## src/rtl/bus_master_arbiter_if.sv

```systemverilog
// Request/grant bundle shared by the bus masters and the arbiter, plus arbiter status.
interface bus_master_arbiter_if #(
    parameter int unsigned NUM_MASTERS = 2,
    parameter int unsigned CNT_WIDTH   = 32
);
    localparam int unsigned IdW = (NUM_MASTERS > 1) ? $clog2(NUM_MASTERS) : 1;

    logic [NUM_MASTERS-1:0] req;
    logic                   done;
    logic [NUM_MASTERS-1:0] grant;
    logic                   grant_valid;
    logic [IdW-1:0]         grant_id;
    logic [NUM_MASTERS-1:0] starve_flag;
    logic [CNT_WIDTH-1:0]   grant_count;
    logic [CNT_WIDTH-1:0]   conflict_count;

    modport master (
        output req, done,
        input  grant, grant_valid, grant_id, starve_flag, grant_count, conflict_count
    );

    modport slave (
        input  req, done,
        output grant, grant_valid, grant_id, starve_flag, grant_count, conflict_count
    );
endinterface

```

## src/rtl/bus_master_arbiter.sv

```systemverilog
// Round-robin bus arbiter with burst locality and starvation escape; grant held until
// done or abort.
module bus_master_arbiter #(
    parameter int unsigned NUM_MASTERS  = 2,
    parameter int unsigned BURST_LIMIT  = 4,
    parameter int unsigned STARVE_LIMIT = 16,
    parameter int unsigned CNT_WIDTH    = 32
) (
    input logic                 clk,
    input logic                 rst,
    bus_master_arbiter_if.slave bus
);
    localparam int unsigned IdW = (NUM_MASTERS > 1) ? $clog2(NUM_MASTERS) : 1;
    localparam int unsigned BW  = $clog2(BURST_LIMIT + 1);
    localparam int unsigned WW  = $clog2(STARVE_LIMIT + 1);
    localparam logic [BW-1:0] BurstMax  = BW'(BURST_LIMIT);
    localparam logic [WW-1:0] StarveMax = WW'(STARVE_LIMIT);

    typedef enum logic [0:0] {StIdle, StBusy} state_e;

    state_e                 state_q;
    logic [NUM_MASTERS-1:0] grant_q;
    logic [NUM_MASTERS-1:0] starve_q;
    logic [IdW-1:0]         grant_id_q;
    logic [IdW-1:0]         last_q;
    logic [BW-1:0]          burst_q;
    logic [WW-1:0]          wait_q [NUM_MASTERS];
    logic [CNT_WIDTH-1:0]   grant_cnt_q;
    logic [CNT_WIDTH-1:0]   conflict_cnt_q;

    logic [WW-1:0]          wait_d [NUM_MASTERS];
    logic [NUM_MASTERS-1:0] win_oh;
    logic [NUM_MASTERS-1:0] last_oh;
    logic [IdW-1:0]         winner;
    logic [IdW-1:0]         cand;
    logic                   any_req;
    logic                   multi_req;
    logic                   other_req;
    logic                   starve_hit;
    logic                   burst_keep;
    logic                   found;

    always_comb begin
        winner     = '0;
        cand       = '0;
        starve_hit = 1'b0;
        found      = 1'b0;
        last_oh    = '0;
        for (int i = 0; i < NUM_MASTERS; i++) begin
            last_oh[i] = (last_q == IdW'(i));
        end
        any_req    = |bus.req;
        multi_req  = |(bus.req & (bus.req - 1'b1));
        other_req  = |(bus.req & ~last_oh);
        burst_keep = bus.req[last_q] && (burst_q != '0) && ((burst_q < BurstMax) || !other_req);

        // Descending scan so the lowest starving requester wins.
        for (int i = NUM_MASTERS - 1; i >= 0; i--) begin
            if (starve_q[i] && bus.req[i]) begin
                winner     = IdW'(i);
                starve_hit = 1'b1;
            end
        end
        if (!starve_hit) begin
            if (burst_keep) begin
                winner = last_q;
            end else begin
                for (int unsigned k = 1; k <= NUM_MASTERS; k++) begin
                    cand = IdW'((32'(last_q) + k) % NUM_MASTERS);
                    if (!found && bus.req[cand]) begin
                        winner = cand;
                        found  = 1'b1;
                    end
                end
            end
        end

        win_oh = '0;
        for (int i = 0; i < NUM_MASTERS; i++) begin
            win_oh[i] = (winner == IdW'(i));
        end
    end

    // Waiting time per master; the master being granted this edge restarts from zero.
    always_comb begin
        for (int i = 0; i < NUM_MASTERS; i++) begin
            if (!bus.req[i]) begin
                wait_d[i] = '0;
            end else if (state_q == StIdle && win_oh[i]) begin
                wait_d[i] = '0;
            end else if (!grant_q[i] && wait_q[i] < StarveMax) begin
                wait_d[i] = wait_q[i] + 1'b1;
            end else begin
                wait_d[i] = wait_q[i];
            end
        end
    end

    always_ff @(posedge clk) begin
        if (rst) begin
            state_q        <= StIdle;
            grant_q        <= '0;
            grant_id_q     <= '0;
            last_q         <= IdW'(NUM_MASTERS - 1);
            burst_q        <= '0;
            starve_q       <= '0;
            grant_cnt_q    <= '0;
            conflict_cnt_q <= '0;
            for (int i = 0; i < NUM_MASTERS; i++) begin
                wait_q[i] <= '0;
            end
        end else begin
            for (int i = 0; i < NUM_MASTERS; i++) begin
                wait_q[i]   <= wait_d[i];
                starve_q[i] <= (wait_d[i] >= StarveMax);
            end
            case (state_q)
                StIdle: begin
                    if (multi_req) begin
                        conflict_cnt_q <= conflict_cnt_q + 1'b1;
                    end
                    if (any_req) begin
                        state_q     <= StBusy;
                        grant_q     <= win_oh;
                        grant_id_q  <= winner;
                        last_q      <= winner;
                        grant_cnt_q <= grant_cnt_q + 1'b1;
                        if (winner == last_q) begin
                            burst_q <= (burst_q == BurstMax) ? burst_q : burst_q + 1'b1;
                        end else begin
                            burst_q <= BW'(1);
                        end
                    end
                end
                StBusy: begin
                    if (bus.done || !bus.req[grant_id_q]) begin
                        state_q <= StIdle;
                        grant_q <= '0;
                    end
                end
                default: state_q <= StIdle;
            endcase
        end
    end

    assign bus.grant          = grant_q;
    assign bus.grant_valid    = |grant_q;
    assign bus.grant_id       = grant_id_q;
    assign bus.starve_flag    = starve_q;
    assign bus.grant_count    = grant_cnt_q;
    assign bus.conflict_count = conflict_cnt_q;
endmodule
```

## src/flat_wrapper.sv

```systemverilog
// flat-port wrapper written by rule: the top's interface ports become plain ports
module bus_master_arbiter_flat 
#(
    parameter int unsigned NUM_MASTERS  = 2,
    parameter int unsigned BURST_LIMIT  = 4,
    parameter int unsigned STARVE_LIMIT = 16,
    parameter int unsigned CNT_WIDTH    = 32
)
  (clk, rst, bus_req, bus_done, bus_grant, bus_grant_valid, bus_grant_id, bus_starve_flag, bus_grant_count, bus_conflict_count);
  bus_master_arbiter_if #(.NUM_MASTERS(NUM_MASTERS), .CNT_WIDTH(CNT_WIDTH)) bus_i ();
  input logic clk;
  input logic rst;
  input wire logic [$bits(bus_i.req)-1:0] bus_req;
  input wire logic [$bits(bus_i.done)-1:0] bus_done;
  output wire logic [$bits(bus_i.grant)-1:0] bus_grant;
  output wire logic [$bits(bus_i.grant_valid)-1:0] bus_grant_valid;
  output wire logic [$bits(bus_i.grant_id)-1:0] bus_grant_id;
  output wire logic [$bits(bus_i.starve_flag)-1:0] bus_starve_flag;
  output wire logic [$bits(bus_i.grant_count)-1:0] bus_grant_count;
  output wire logic [$bits(bus_i.conflict_count)-1:0] bus_conflict_count;
  assign bus_i.req = bus_req;
  assign bus_i.done = bus_done;
  assign bus_grant = bus_i.grant;
  assign bus_grant_valid = bus_i.grant_valid;
  assign bus_grant_id = bus_i.grant_id;
  assign bus_starve_flag = bus_i.starve_flag;
  assign bus_grant_count = bus_i.grant_count;
  assign bus_conflict_count = bus_i.conflict_count;
  bus_master_arbiter #(.NUM_MASTERS(NUM_MASTERS), .BURST_LIMIT(BURST_LIMIT), .STARVE_LIMIT(STARVE_LIMIT), .CNT_WIDTH(CNT_WIDTH)) u_core (.clk(clk), .rst(rst), .bus(bus_i));
endmodule
```

## config.mk

```make
export PLATFORM = asap7
export DESIGN_NAME = bus_master_arbiter_flat
export DESIGN_NICKNAME = d
export VERILOG_FILES = /design/src/rtl/bus_master_arbiter_if.sv /design/src/rtl/bus_master_arbiter.sv /design/src/flat_wrapper.sv
export SDC_FILE = /design/constraint.sdc
export NUM_CORES = 1
export LEC_CHECK = 0
export ABC_AREA = 1
export BUFFER_PORTS_ARGS = -buffer_cell BUFx2_ASAP7_75t_R
export CORE_UTILIZATION = 55
export CORNER = TC
export CTS_CLUSTER_DIAMETER = 30
export DETAILED_ROUTE_END_ITERATION = 10
export PLACE_DENSITY = 0.78
export SYNTH_ARGS = -nofsm -noshare
export SYNTH_HDL_FRONTEND = slang
export SYNTH_SLANG_ARGS = --single-unit
```

## constraint.sdc

```tcl
# times in ps, capacitances in fF
create_clock -name clk -period 300 [get_ports clk]
set_input_delay 30 -clock clk [delete_from_list [all_inputs] [get_ports clk]]
set_output_delay 30 -clock clk [all_outputs]
set_load 3 [all_outputs]
```

==> out/metrics.cfg, run 1 <==
[setup_path]
required_ps=354
slowest_stage=DFFHQNx1
critPathLaunchType=flip-flop
critical-path-max-stage-delay_ps=66
path_cells=NOR2x2 > AND2x4 > NAND2x2 > NOR2x2 > INVx4 > NOR2x2 > NAND2x2 > NOR2x2 > AND2x4 > AO21x2 > NOR2x2
rr_worst_depth=11
worst-path-buf-inv=1
r2r-start=u_core.bus.grant_count[0]
path_common_cell=NOR2x2
path_depth=11
ff2ff_setup_slack_ps=8
crit_family=simple AND/OR/NAND/NOR gates
arrival_ps=346
critPathCaptureType=flip-flop
crit_fanout=5
rr_endpoint=u_core.bus.grant_count[16]
critPathKind=reg2reg

[place]
dpl.hpwl_um=1047
place_area_um2=82.41
portBuffers=74
place_congestion=0.5363

[cells_and_area]
diodes=0
final_area_um2=84.97
area_delta_synth_final_pct=13.85
layout-drive-gt1-share_pct=29.31
nets=720

[timing]
grt_setup_unrepaired=true
finClkSkew_ps=4.485
post-route-period-util_pct=97.25
whs_ps=6.372
hold_viol=0
setup-violations-final=0
min_period_ps=291.7
worst_pin_slew_ps=154.2
fmax_ghz=3.428
relSlewSlack_pct=51.81
slew_violations=0

[power_and_ir_drop]
power.density_nw_per_um2=7774
ir_drop_mv=4.168
report.power.total_uw=660.6
power.leakage_nw=77.87

[clock_network]
cts_buffers=9
numClockSinks=82
postCtsHoldBufs=0
cts_max_path_buffers=2
cts_tree=done
clk_latency_ps=66
clockRootBuffer=BUFx4
htreeDepth=3
clk_pin_slew_ps=25

[grt]
grt_start_max_net_pins=38
grt_pass1_wl_um=2200
groute.usage.overall_pct=9.192
grt_overflow=0
first_global_vias=5183

[detailed_routing]
wirelength_um=1322
drt_iter0_drc=50
vias_per_cell=6.484
wl_m3_um=672
num_vias=5213
ant_nets=0
wl_m2_um=485
dr.pass1.iters=3
drc=0
wl_per_cell_um=1.644
wl_m4_um=122

[floorplanning]
die_x_um=13.65
rows=42
die_area_um2=186.3
core_area_um2=131.7
die_y_um=13.65
start_util_pct=56.69
io_pins=75

[min_path]
whs_path_depth=3
hp-class=in2reg
worstHoldEndpoint=u_core.bus.starve_flag[0]
holdCritStartpoint=bus_req[0]

[synth]
syn_inst=629
synth.cell_area_um2=74.64
ys_warn_count=1
yosys.cell_types.count=33
synth-seq-cells=82
synth.net_count=634
ys_seq_area_share_pct=32.04
avgSynthCellArea_um2=0.1187

[job]
cap_violations=0

[outcome]
outcome=finished clean

power breakdown:
part / internal (mW) / total (mW) / switching [mW]
logic: 0.0260 / 0.0704 / 0.0443
registers: 0.329 / 0.335 / 0.00593
clock network: 0.142 / 0.256 / 0.113
total: 0.497 / 0.661 / 0.164
worst max-delay path by stage:
stage                                   start                          to
floorplan           u_core.bus.grant_count[0]  u_core.bus.grant_count[16]
global placement    u_core.bus.grant_count[0]  u_core.bus.grant_count[16]
detailed placement  u_core.bus.grant_count[0]  u_core.bus.grant_count[15]
CTS                 u_core.bus.grant_count[0]  u_core.bus.grant_count[15]
global route        u_core.bus.grant_count[0]  u_core.bus.grant_count[26]
finish              u_core.bus.grant_count[0]  u_core.bus.grant_count[16]
synth_stat cells, drive strengths merged:
| cell | n | share of area [%] |
|---|---|---|
| AND3 | 57 | 6.7 |
| OAI21 | 22 | 3.4 |
| AND2 | 21 | 2.6 |
| XNOR2 | 1 | 0.21 |
| NOR2 | 77 | 9.7 |
| NAND3 | 12 | 2.8 |
| AO21 | 22 | 2.6 |
| AOI211 | 3 | 0.70 |
| OR3 | 9 | 1.1 |
| AND4 | 4 | 0.55 |
| XOR2 | 21 | 4.5 |
| AND5 | 1 | 0.16 |
| OA211 | 2 | 0.31 |
| BUF | 18 | 2.2 |
| OA21 | 26 | 3.6 |
| NAND2 | 77 | 9.3 |
| OR4 | 6 | 0.82 |
| OR2 | 1 | 0.23 |
| DFFHQN | 82 | 32 |
| INV | 111 | 6.8 |
| AOI21 | 42 | 6.6 |
| NOR3 | 14 | 3.2 |
layer usage:
layer,up-vias,part of all wire (%),global-route usage (%)
M1,2168,-,-
M2,2732,37,18.83
M3,247,51,19.67
M4,64,9.2,3.389
M5,2,3.1,2.674
M6,0,0,0
M7,-,0,0
cell families after synthesis:
family	Yosys count	share of synthesized area [%]
buf+inv	129	8.986
simple gates	279	37.08
xor+xnor	22	4.727
compound gates	117	17.17
flops	82	32.04
registers in the layout (all words and copies together) (netlist names):
signal and flops:
u_core.bus.conflict_count 32, u_core.bus.grant_count 32, u_core.wait_q 8, u_core.burst_q 3
u_core.bus.grant 2, u_core.bus.starve_flag 2, u_core.bus.grant_id 1, u_core.last_q 1
u_core.state_q 1
worst register-to-register path, delay by kind of cell (launching register included):
family	cells	stage delay (ps)
buf+inv	1	13
flops	1	66
simple gates	9	175
compound gates	1	27
what timing repair did:
item	4_1_cts	5_1_grt
setup endpoints to repair	0	4
hold endpoints to repair	0	0
resized for setup	0	2
setup buffers	0	2
placed cells by master (no fill, tap or decap), types with 2 or more instances in the layout:
master / synthesis / final
AO21x1: 21 / 21
NOR2x2: 9 / 9
OA21x2: 26 / 26
AND2x2: 19 / 18
INVx1: 99 / 99
BUFx2: 13 / 74
NOR2x1: 68 / 68
BUFx3: 0 / 18
AOI211x1: 3 / 3
BUFx10: 0 / 3
AND2x4: 2 / 3
DFFHQNx1: 82 / 82
NAND2x1: 74 / 73
OAI21x1: 22 / 22
BUFx4f: 0 / 2
OR3x1: 9 / 9
OR4x1: 6 / 6
NOR3x1: 13 / 13
AND3x1: 55 / 55
NAND2x2: 3 / 4
AOI21x1: 42 / 42
AND3x2: 2 / 2
INVx4: 2 / 2
AND4x1: 4 / 4
XOR2x2: 21 / 21
NAND3x1: 11 / 11
OA211x2: 2 / 2
BUFx4: 0 / 9
INVx2: 10 / 10
cell type report:
cell class              count  area [µm²]
repair buffers             93       7.115
clock buffers              15       2.202
well taps                  84       2.449
clock inverters             1     0.07290
fillers                   738       46.69
flip-flops and latches     82       23.91
multi-input cells         418       44.13
inverters                 111       5.088
metrics by stage:
| step | TNS, ps | setup slack, ps | utilization, % | cells |
|---|---|---|---|---|
| after floorplan | 0 | 8.448 | - | 629 |
| after global placement | 0 | 12.33 | 62.59 | 786 |
| after detailed placement | 0 | 7.628 | 62.59 | 786 |
| after CTS | 0 | 7.297 | 64.32 | 802 |
| after global routing | -0.5875 | -0.5564 | 64.54 | 804 |
| final | 0 | 8.254 | 64.54 | 804 |
No activity file was read; power rests on OpenSTA's default activity.
==> inputs of run 2 (changes only) <==
--- a/config.mk
+++ b/config.mk
@@ -14,2 +14,3 @@
 export PLACE_DENSITY = 0.78
+export SETUP_SLACK_MARGIN = 5.0
 export SYNTH_ARGS = -nofsm -noshare
==> constraint.sdc (replaced) <==
# times in ps, capacitances in fF
create_clock -name clk -period 300 [get_ports clk]
set_input_delay 15 -clock clk [delete_from_list [all_inputs] [get_ports clk]]
set_output_delay 15 -clock clk [all_outputs]
set_load 3 [all_outputs]
==> run 2 against run 1 <==
Effect of this change:
- global-route usage increased by 0.14 points
- largest cell class unchanged
- utilization increased by 0.97 points
- count of clock-buffer cells in the layout increased by 1
- routed wire length increased by 2.5%
- worst setup slack got worse by 0.39 ps
- flip-flop and latch count unchanged
- non-clock buffer count increased by 9
- sequential power about the same
==> out/metrics.cfg, run 2 (same netlist as run 1, synthesis figures left out) <==
[outcome]
outcome=finished clean

[detailed_routing]
dr.pass1.iters=3  ; unchanged
wl_per_cell_um=1.667  ; +1.4%
ant_nets=0  ; unchanged
drc=0  ; unchanged
drt_iter0_drc=79  ; +58%
wirelength_um=1355  ; +2.5%
vias_per_cell=6.515  ; +0.49%
num_vias=5297  ; +1.6%

[timing]
setup-violations-final=0  ; unchanged
setup_slack_ps=7.863  ; -0.3915 ps
grt_setup_unrepaired=true
finClkSkew_ps=4.564  ; +0.07927 ps
worst_pin_slew_ps=157.6  ; +3.442 ps
hold_viol=0  ; unchanged
relSlewSlack_pct=50.74  ; -1.1 points
post-route-period-util_pct=97.38  ; +0.13 points
fmax_ghz=3.423  ; -0.13%
setup-tns-final_ps=0  ; unchanged
whs_ps=7.451  ; +1.079 ps
min_period_ps=292.1  ; +0.3915 ps
slew_violations=0  ; unchanged

[power_and_ir_drop]
p_clk_share_pct=42.0  ; +3.3 points
report.power.total_uw=701.3  ; +6.2%
switching_share_pct=23.65  ; -1.1 points
ir_drop_mv=3.716  ; -11%
seqPwrFrac_pct=47.7  ; -3.0 points
power.density_nw_per_um2=8130  ; +4.6%
power.internal_uw=535.4  ; +7.8%
switchingPower_uw=165.8  ; +1.3%
combPwrFrac_pct=10.4  ; -0.3 points
power.leakage_nw=80.12  ; +2.9%

[cells_and_area]
multiInputGateArea_um2=44.26  ; +0.30%
diodes=0  ; unchanged
layout_common_cells=99 x INVx1, 82 x DFFHQNx1, 80 x BUFx2, 71 x NAND2x1, 68 x NOR2x1
mostFrequentLayoutCell=INVx1
seqCellArea_um2=23.91  ; unchanged
fill_cells=717  ; -2.8%
layout-drive-gt1-share_pct=30.59  ; +1.3 points
nets=729  ; +1.3%
area_delta_synth_final_pct=15.57

[setup_path]
required_ps=354  ; about the same
critPathCaptureType=flip-flop
rr_worst_depth=11  ; unchanged
critPathLaunchType=flip-flop
critPathKind=reg2reg
rr_endpoint=u_core.bus.grant_count[16]
crit_fanout=5  ; unchanged
r2r-start=u_core.bus.grant_count[1]
arrival_ps=346  ; about the same
ff2ff_setup_slack_ps=8  ; about the same

[job]
cap_violations=0  ; unchanged

[place]
place_congestion=0.5270  ; -1.7%
dpl.hpwl_um=1069  ; +2.0%
portBuffers=74  ; unchanged
post-place-ws_ps=7.726  ; +0.09776 ps

[clock_network]
numClockSinks=82  ; unchanged
htreeDepth=3  ; unchanged
cts_tree=done
clk_pin_slew_ps=26  ; about the same
clockRootBuffer=BUFx4
cts_buffers=9  ; unchanged
cts_max_path_buffers=2  ; unchanged
clk_latency_ps=66  ; about the same

[grt]
grt_start_max_net_pins=38  ; unchanged
first_global_vias=5288  ; +2.0%
groute.usage.overall_pct=9.327  ; +0.14 points
grt_overflow=0  ; unchanged
grt_pass1_wl_um=2261  ; +2.8%

[min_path]
holdCritStartpoint=bus_req[0]
hp-class=in2reg
whs_path_depth=4  ; +1
worstHoldEndpoint=u_core.wait_q[0][0]

[floorplanning]
io_pins=75  ; unchanged
start_util_pct=56.69  ; unchanged
rows=42  ; unchanged
core_area_um2=131.7  ; unchanged
die_y_um=13.65  ; unchanged
die_x_um=13.65  ; unchanged
die_area_um2=186.3  ; unchanged

## run 2: cell count changes in the layout (fill, tap and decap cells not counted)
cell     before  now
BUFx10        3    1
BUFx4f        2    1
BUFx2        74   80
AND3x1       55   54
NAND2x1      73   71
BUFx24        1    3
NAND2x2       4    6
INVx3         1    0
AND3x2        2    3
BUFx3        18   23
## run 2: per-stage QoR
stage	utilization [%]	cell area, µm²	cells
2_1_floorplan	-	74.64	629
3_3_place_gp	62.66	82.49	787
3_5_place_dp	62.66	82.49	787
4_1_cts	64.93	85.48	807
5_1_grt	65.52	86.26	813
6_report	65.52	86.26	813
## run 2: worst max path at each step
stage / end / startpoint / depth (start not counted) / slack (ps)
global placement: u_core.bus.grant_count[16] / u_core.bus.grant_count[0] / 11 / 12
global route: u_core.bus.grant_count[16] / u_core.bus.grant_count[1] / 11 / 2
floorplan: u_core.bus.grant_count[16] / u_core.bus.grant_count[0] / 11 / 8
finish: u_core.bus.grant_count[16] / u_core.bus.grant_count[1] / 11 / 8
detailed placement: u_core.bus.grant_count[15] / u_core.bus.grant_count[0] / 11 / 8
CTS: u_core.bus.grant_count[15] / u_core.bus.grant_count[0] / 11 / 7
## run 2: layout make-up
class,instances,area share [%]
clock buffers,16,3.127
multi-input cells,418,51.32
inverters,111,5.899
flip-flops and latches,82,27.72
repair buffers,102,9.094
well taps,84,2.840
## run 2: power groups by stage
stage	registers, mW	logic (mW)	clock network (mW)
6_report	0.334	0.0727	0.294
4_1_cts	0.334	0.0726	0.296
2_1_floorplan	0.348	0.0598	0
3_5_place_dp	0.348	0.0712	0
3_3_place_gp	0.348	0.0703	0
5_1_grt	0.335	0.0762	0.305
## run 2: routing by layer
metal,vias to the layer above,routed length (µm),GRT usage [%]
M1,2186,-,-
M2,2845,494,18.94
M3,215,714,20.30
M4,51,106,3.040
M5,0,39,2.856
M6,0,0,0
M7,-,0,0
## run 2: repair_timing
action,4_1_cts,5_1_grt
setup buffers,0,6
resized for setup,0,5
hold endpoints to repair,6,0
setup endpoints to repair,0,10
hold buffers,4,0
## run 2: worst max-delay path, cell delays in order, from the launching register on
cell      delay [ps]
DFFHQNx1          65
NOR2x2            24
AND2x4            26
NAND2x2           14
NOR2x2            19
INVx4             12
NOR2x2            14
NAND2x2           22
NOR2x2            20
AND2x4            26
AO21x2            26
NOR2x2             9
==> inputs of run 3 (changes only) <==
- RECOVER_POWER: not set -> 100
==> run 3 against run 2 <==
Effect of this change:
- routed wire length decreased by 0.15%
- via count decreased by 0.32%
- hold slack got worse by 0.071 ps
- maximum frequency increased by 0.47%
- global-route usage unchanged
- sequential power about the same
- clock skew decreased by 0.071 ps
- non-clock buffer count unchanged
==> out/metrics.cfg, run 3 (same netlist as run 1, synthesis figures left out) <==
[min_path]
whs_path_depth=4  ; unchanged
holdCritStartpoint=bus_req[0]
worstHoldEndpoint=u_core.wait_q[0][0]
hp-class=in2reg

[timing]
slew_violations=0  ; unchanged
setup-violations-final=0  ; unchanged
hold_viol=0  ; unchanged
setup_slack_ps=9.227  ; +1.364 ps
worst_pin_slew_ps=158.8  ; +1.189 ps
post-route-period-util_pct=96.92  ; -0.45 points
fmax_ghz=3.439  ; +0.47%
setup-tns-final_ps=0  ; unchanged
grt_setup_unrepaired=true
finClkSkew_ps=4.493  ; -0.07091 ps
relSlewSlack_pct=50.37  ; -0.37 points
min_period_ps=290.8  ; -1.364 ps

[detailed_routing]
num_vias=5280  ; -0.32%
drc=0  ; unchanged
ant_nets=0  ; unchanged
drt_iter0_drc=76  ; -3.8%
wl_per_cell_um=1.664  ; -0.15%
vias_per_cell=6.494  ; -0.32%
wirelength_um=1353  ; -0.15%
dr.pass1.iters=3  ; unchanged

[clock_network]
clockRootBuffer=BUFx4
cts_buffers=9  ; unchanged
htreeDepth=3  ; unchanged
numClockSinks=82  ; unchanged
cts_max_path_buffers=2  ; unchanged
clk_latency_ps=66  ; about the same
clk_pin_slew_ps=26  ; about the same
cts_tree=done

[place]
portBuffers=74  ; unchanged
dpl.hpwl_um=1069  ; unchanged
place_congestion=0.5270  ; unchanged
post-place-ws_ps=7.726  ; unchanged

[cells_and_area]
area_delta_synth_final_pct=15.12
nets=729  ; unchanged
layout_common_cells=107 x INVx1, 90 x BUFx2, 82 x DFFHQNx1, 71 x NAND2x1, 69 x NOR2x1
layout-drive-gt1-share_pct=29.22  ; -1.4 points
diodes=0  ; unchanged
mostFrequentLayoutCell=INVx1

[power_and_ir_drop]
power.density_nw_per_um2=8155  ; +0.31%
ir_drop_mv=3.715  ; about the same
power.leakage_nw=79.06  ; -1.3%

[setup_path]
crit_fanout=4  ; -1
critPathKind=reg2reg
rr_worst_depth=11  ; unchanged
critPathLaunchType=flip-flop
required_ps=354  ; about the same
r2r-start=u_core.bus.grant_count[1]
critPathCaptureType=flip-flop
ff2ff_setup_slack_ps=9  ; about the same
arrival_ps=345  ; -2 ps
rr_endpoint=u_core.bus.grant_count[10]

[floorplanning]
io_pins=75  ; unchanged
die_x_um=13.65  ; unchanged
core_area_um2=131.7  ; unchanged
die_y_um=13.65  ; unchanged
rows=42  ; unchanged
die_area_um2=186.3  ; unchanged
start_util_pct=56.69  ; unchanged

[outcome]
outcome=finished clean

[grt]
grt_pass1_wl_um=2261  ; unchanged
grt_start_max_net_pins=38  ; unchanged
first_global_vias=5288  ; unchanged
grt_overflow=0  ; unchanged
groute.usage.overall_pct=9.327  ; unchanged

[job]
cap_violations=0  ; unchanged

==> run 3: cell types whose count changed in the layout (fill, tap and decap cells not counted) <==
cell    before  now
BUFx2       80   90
AND3x1      54   55
NOR2x2       9    8
AND3x2       3    2
BUFx3       23   13
INVx2       10    2
INVx1       99  107
NOR2x1      68   69
==> run 3: cell type report <==
class	count	area [µm²]
sequential	82	23.91
inverter	111	4.972
timing repair buffer	102	7.698
clock buffer	16	2.697
fill	723	45.74
tap	84	2.449
multi-input combinational	418	44.19
==> run 3: timing repair <==
| item | CTS | global route |
|---|---|---|
| endpoints found under the setup margin | 0 | 10 |
| resized for setup | 0 | 5 |
| hold endpoints to repair | 6 | 0 |
| setup buffers | 0 | 6 |
| hold buffers | 4 | 0 |
==> run 3: power by group <==
group | internal (mW) | leakage, nW | switching (mW) | total [mW]
clock network | 0.179 | 3.80 | 0.115 | 0.295
logic | 0.0267 | 57.3 | 0.0453 | 0.0720
registers | 0.329 | 18.0 | 0.00556 | 0.334
==> run 3: worst max-delay path by stage <==
stage	start	to	slack, ps
global route	u_core.bus.grant_count[1]	u_core.bus.grant_count[10]	2
floorplan	u_core.bus.grant_count[0]	u_core.bus.grant_count[16]	8
global placement	u_core.bus.grant_count[0]	u_core.bus.grant_count[16]	12
CTS	u_core.bus.grant_count[0]	u_core.bus.grant_count[15]	7
detailed placement	u_core.bus.grant_count[0]	u_core.bus.grant_count[15]	8
finish	u_core.bus.grant_count[1]	u_core.bus.grant_count[10]	9
==> run 3: through the flow <==
step           area, µm²  power (mW)  std cells  util [%]  hold WS (ps)
2_1_floorplan      74.64      0.4081        629         -         35.50
3_5_place_dp       82.49      0.4196        787     62.66         59.35
5_1_grt            85.92      0.7153        813     65.26         4.166
6_report           85.92      0.7007        813     65.26         7.381
4_1_cts            85.48      0.7029        807     64.93         5.822
3_3_place_gp       82.49      0.4185        787     62.66         59.57
==> run 3: per-layer routing <==
layer | up-vias | GRT usage [%] | wire length (µm)
M1 | 2186 | - | -
M2 | 2820 | 18.94 | 497
M3 | 223 | 20.30 | 711
M4 | 51 | 3.040 | 104
M5 | 0 | 2.856 | 39
M6 | 0 | 0 | 0
M7 | - | 0 | 0
==> run 3: critical path, cell delays in order (launching register included) <==
cell and delay [ps]:
DFFHQNx1 65, NOR2x2 24, AND2x4 26, NAND2x2 14, NOR2x2 19, INVx4 12
NOR2x2 14, NAND2x2 21, BUFx2 25, INVx1 13, NAND2x1 16, AND3x1 27
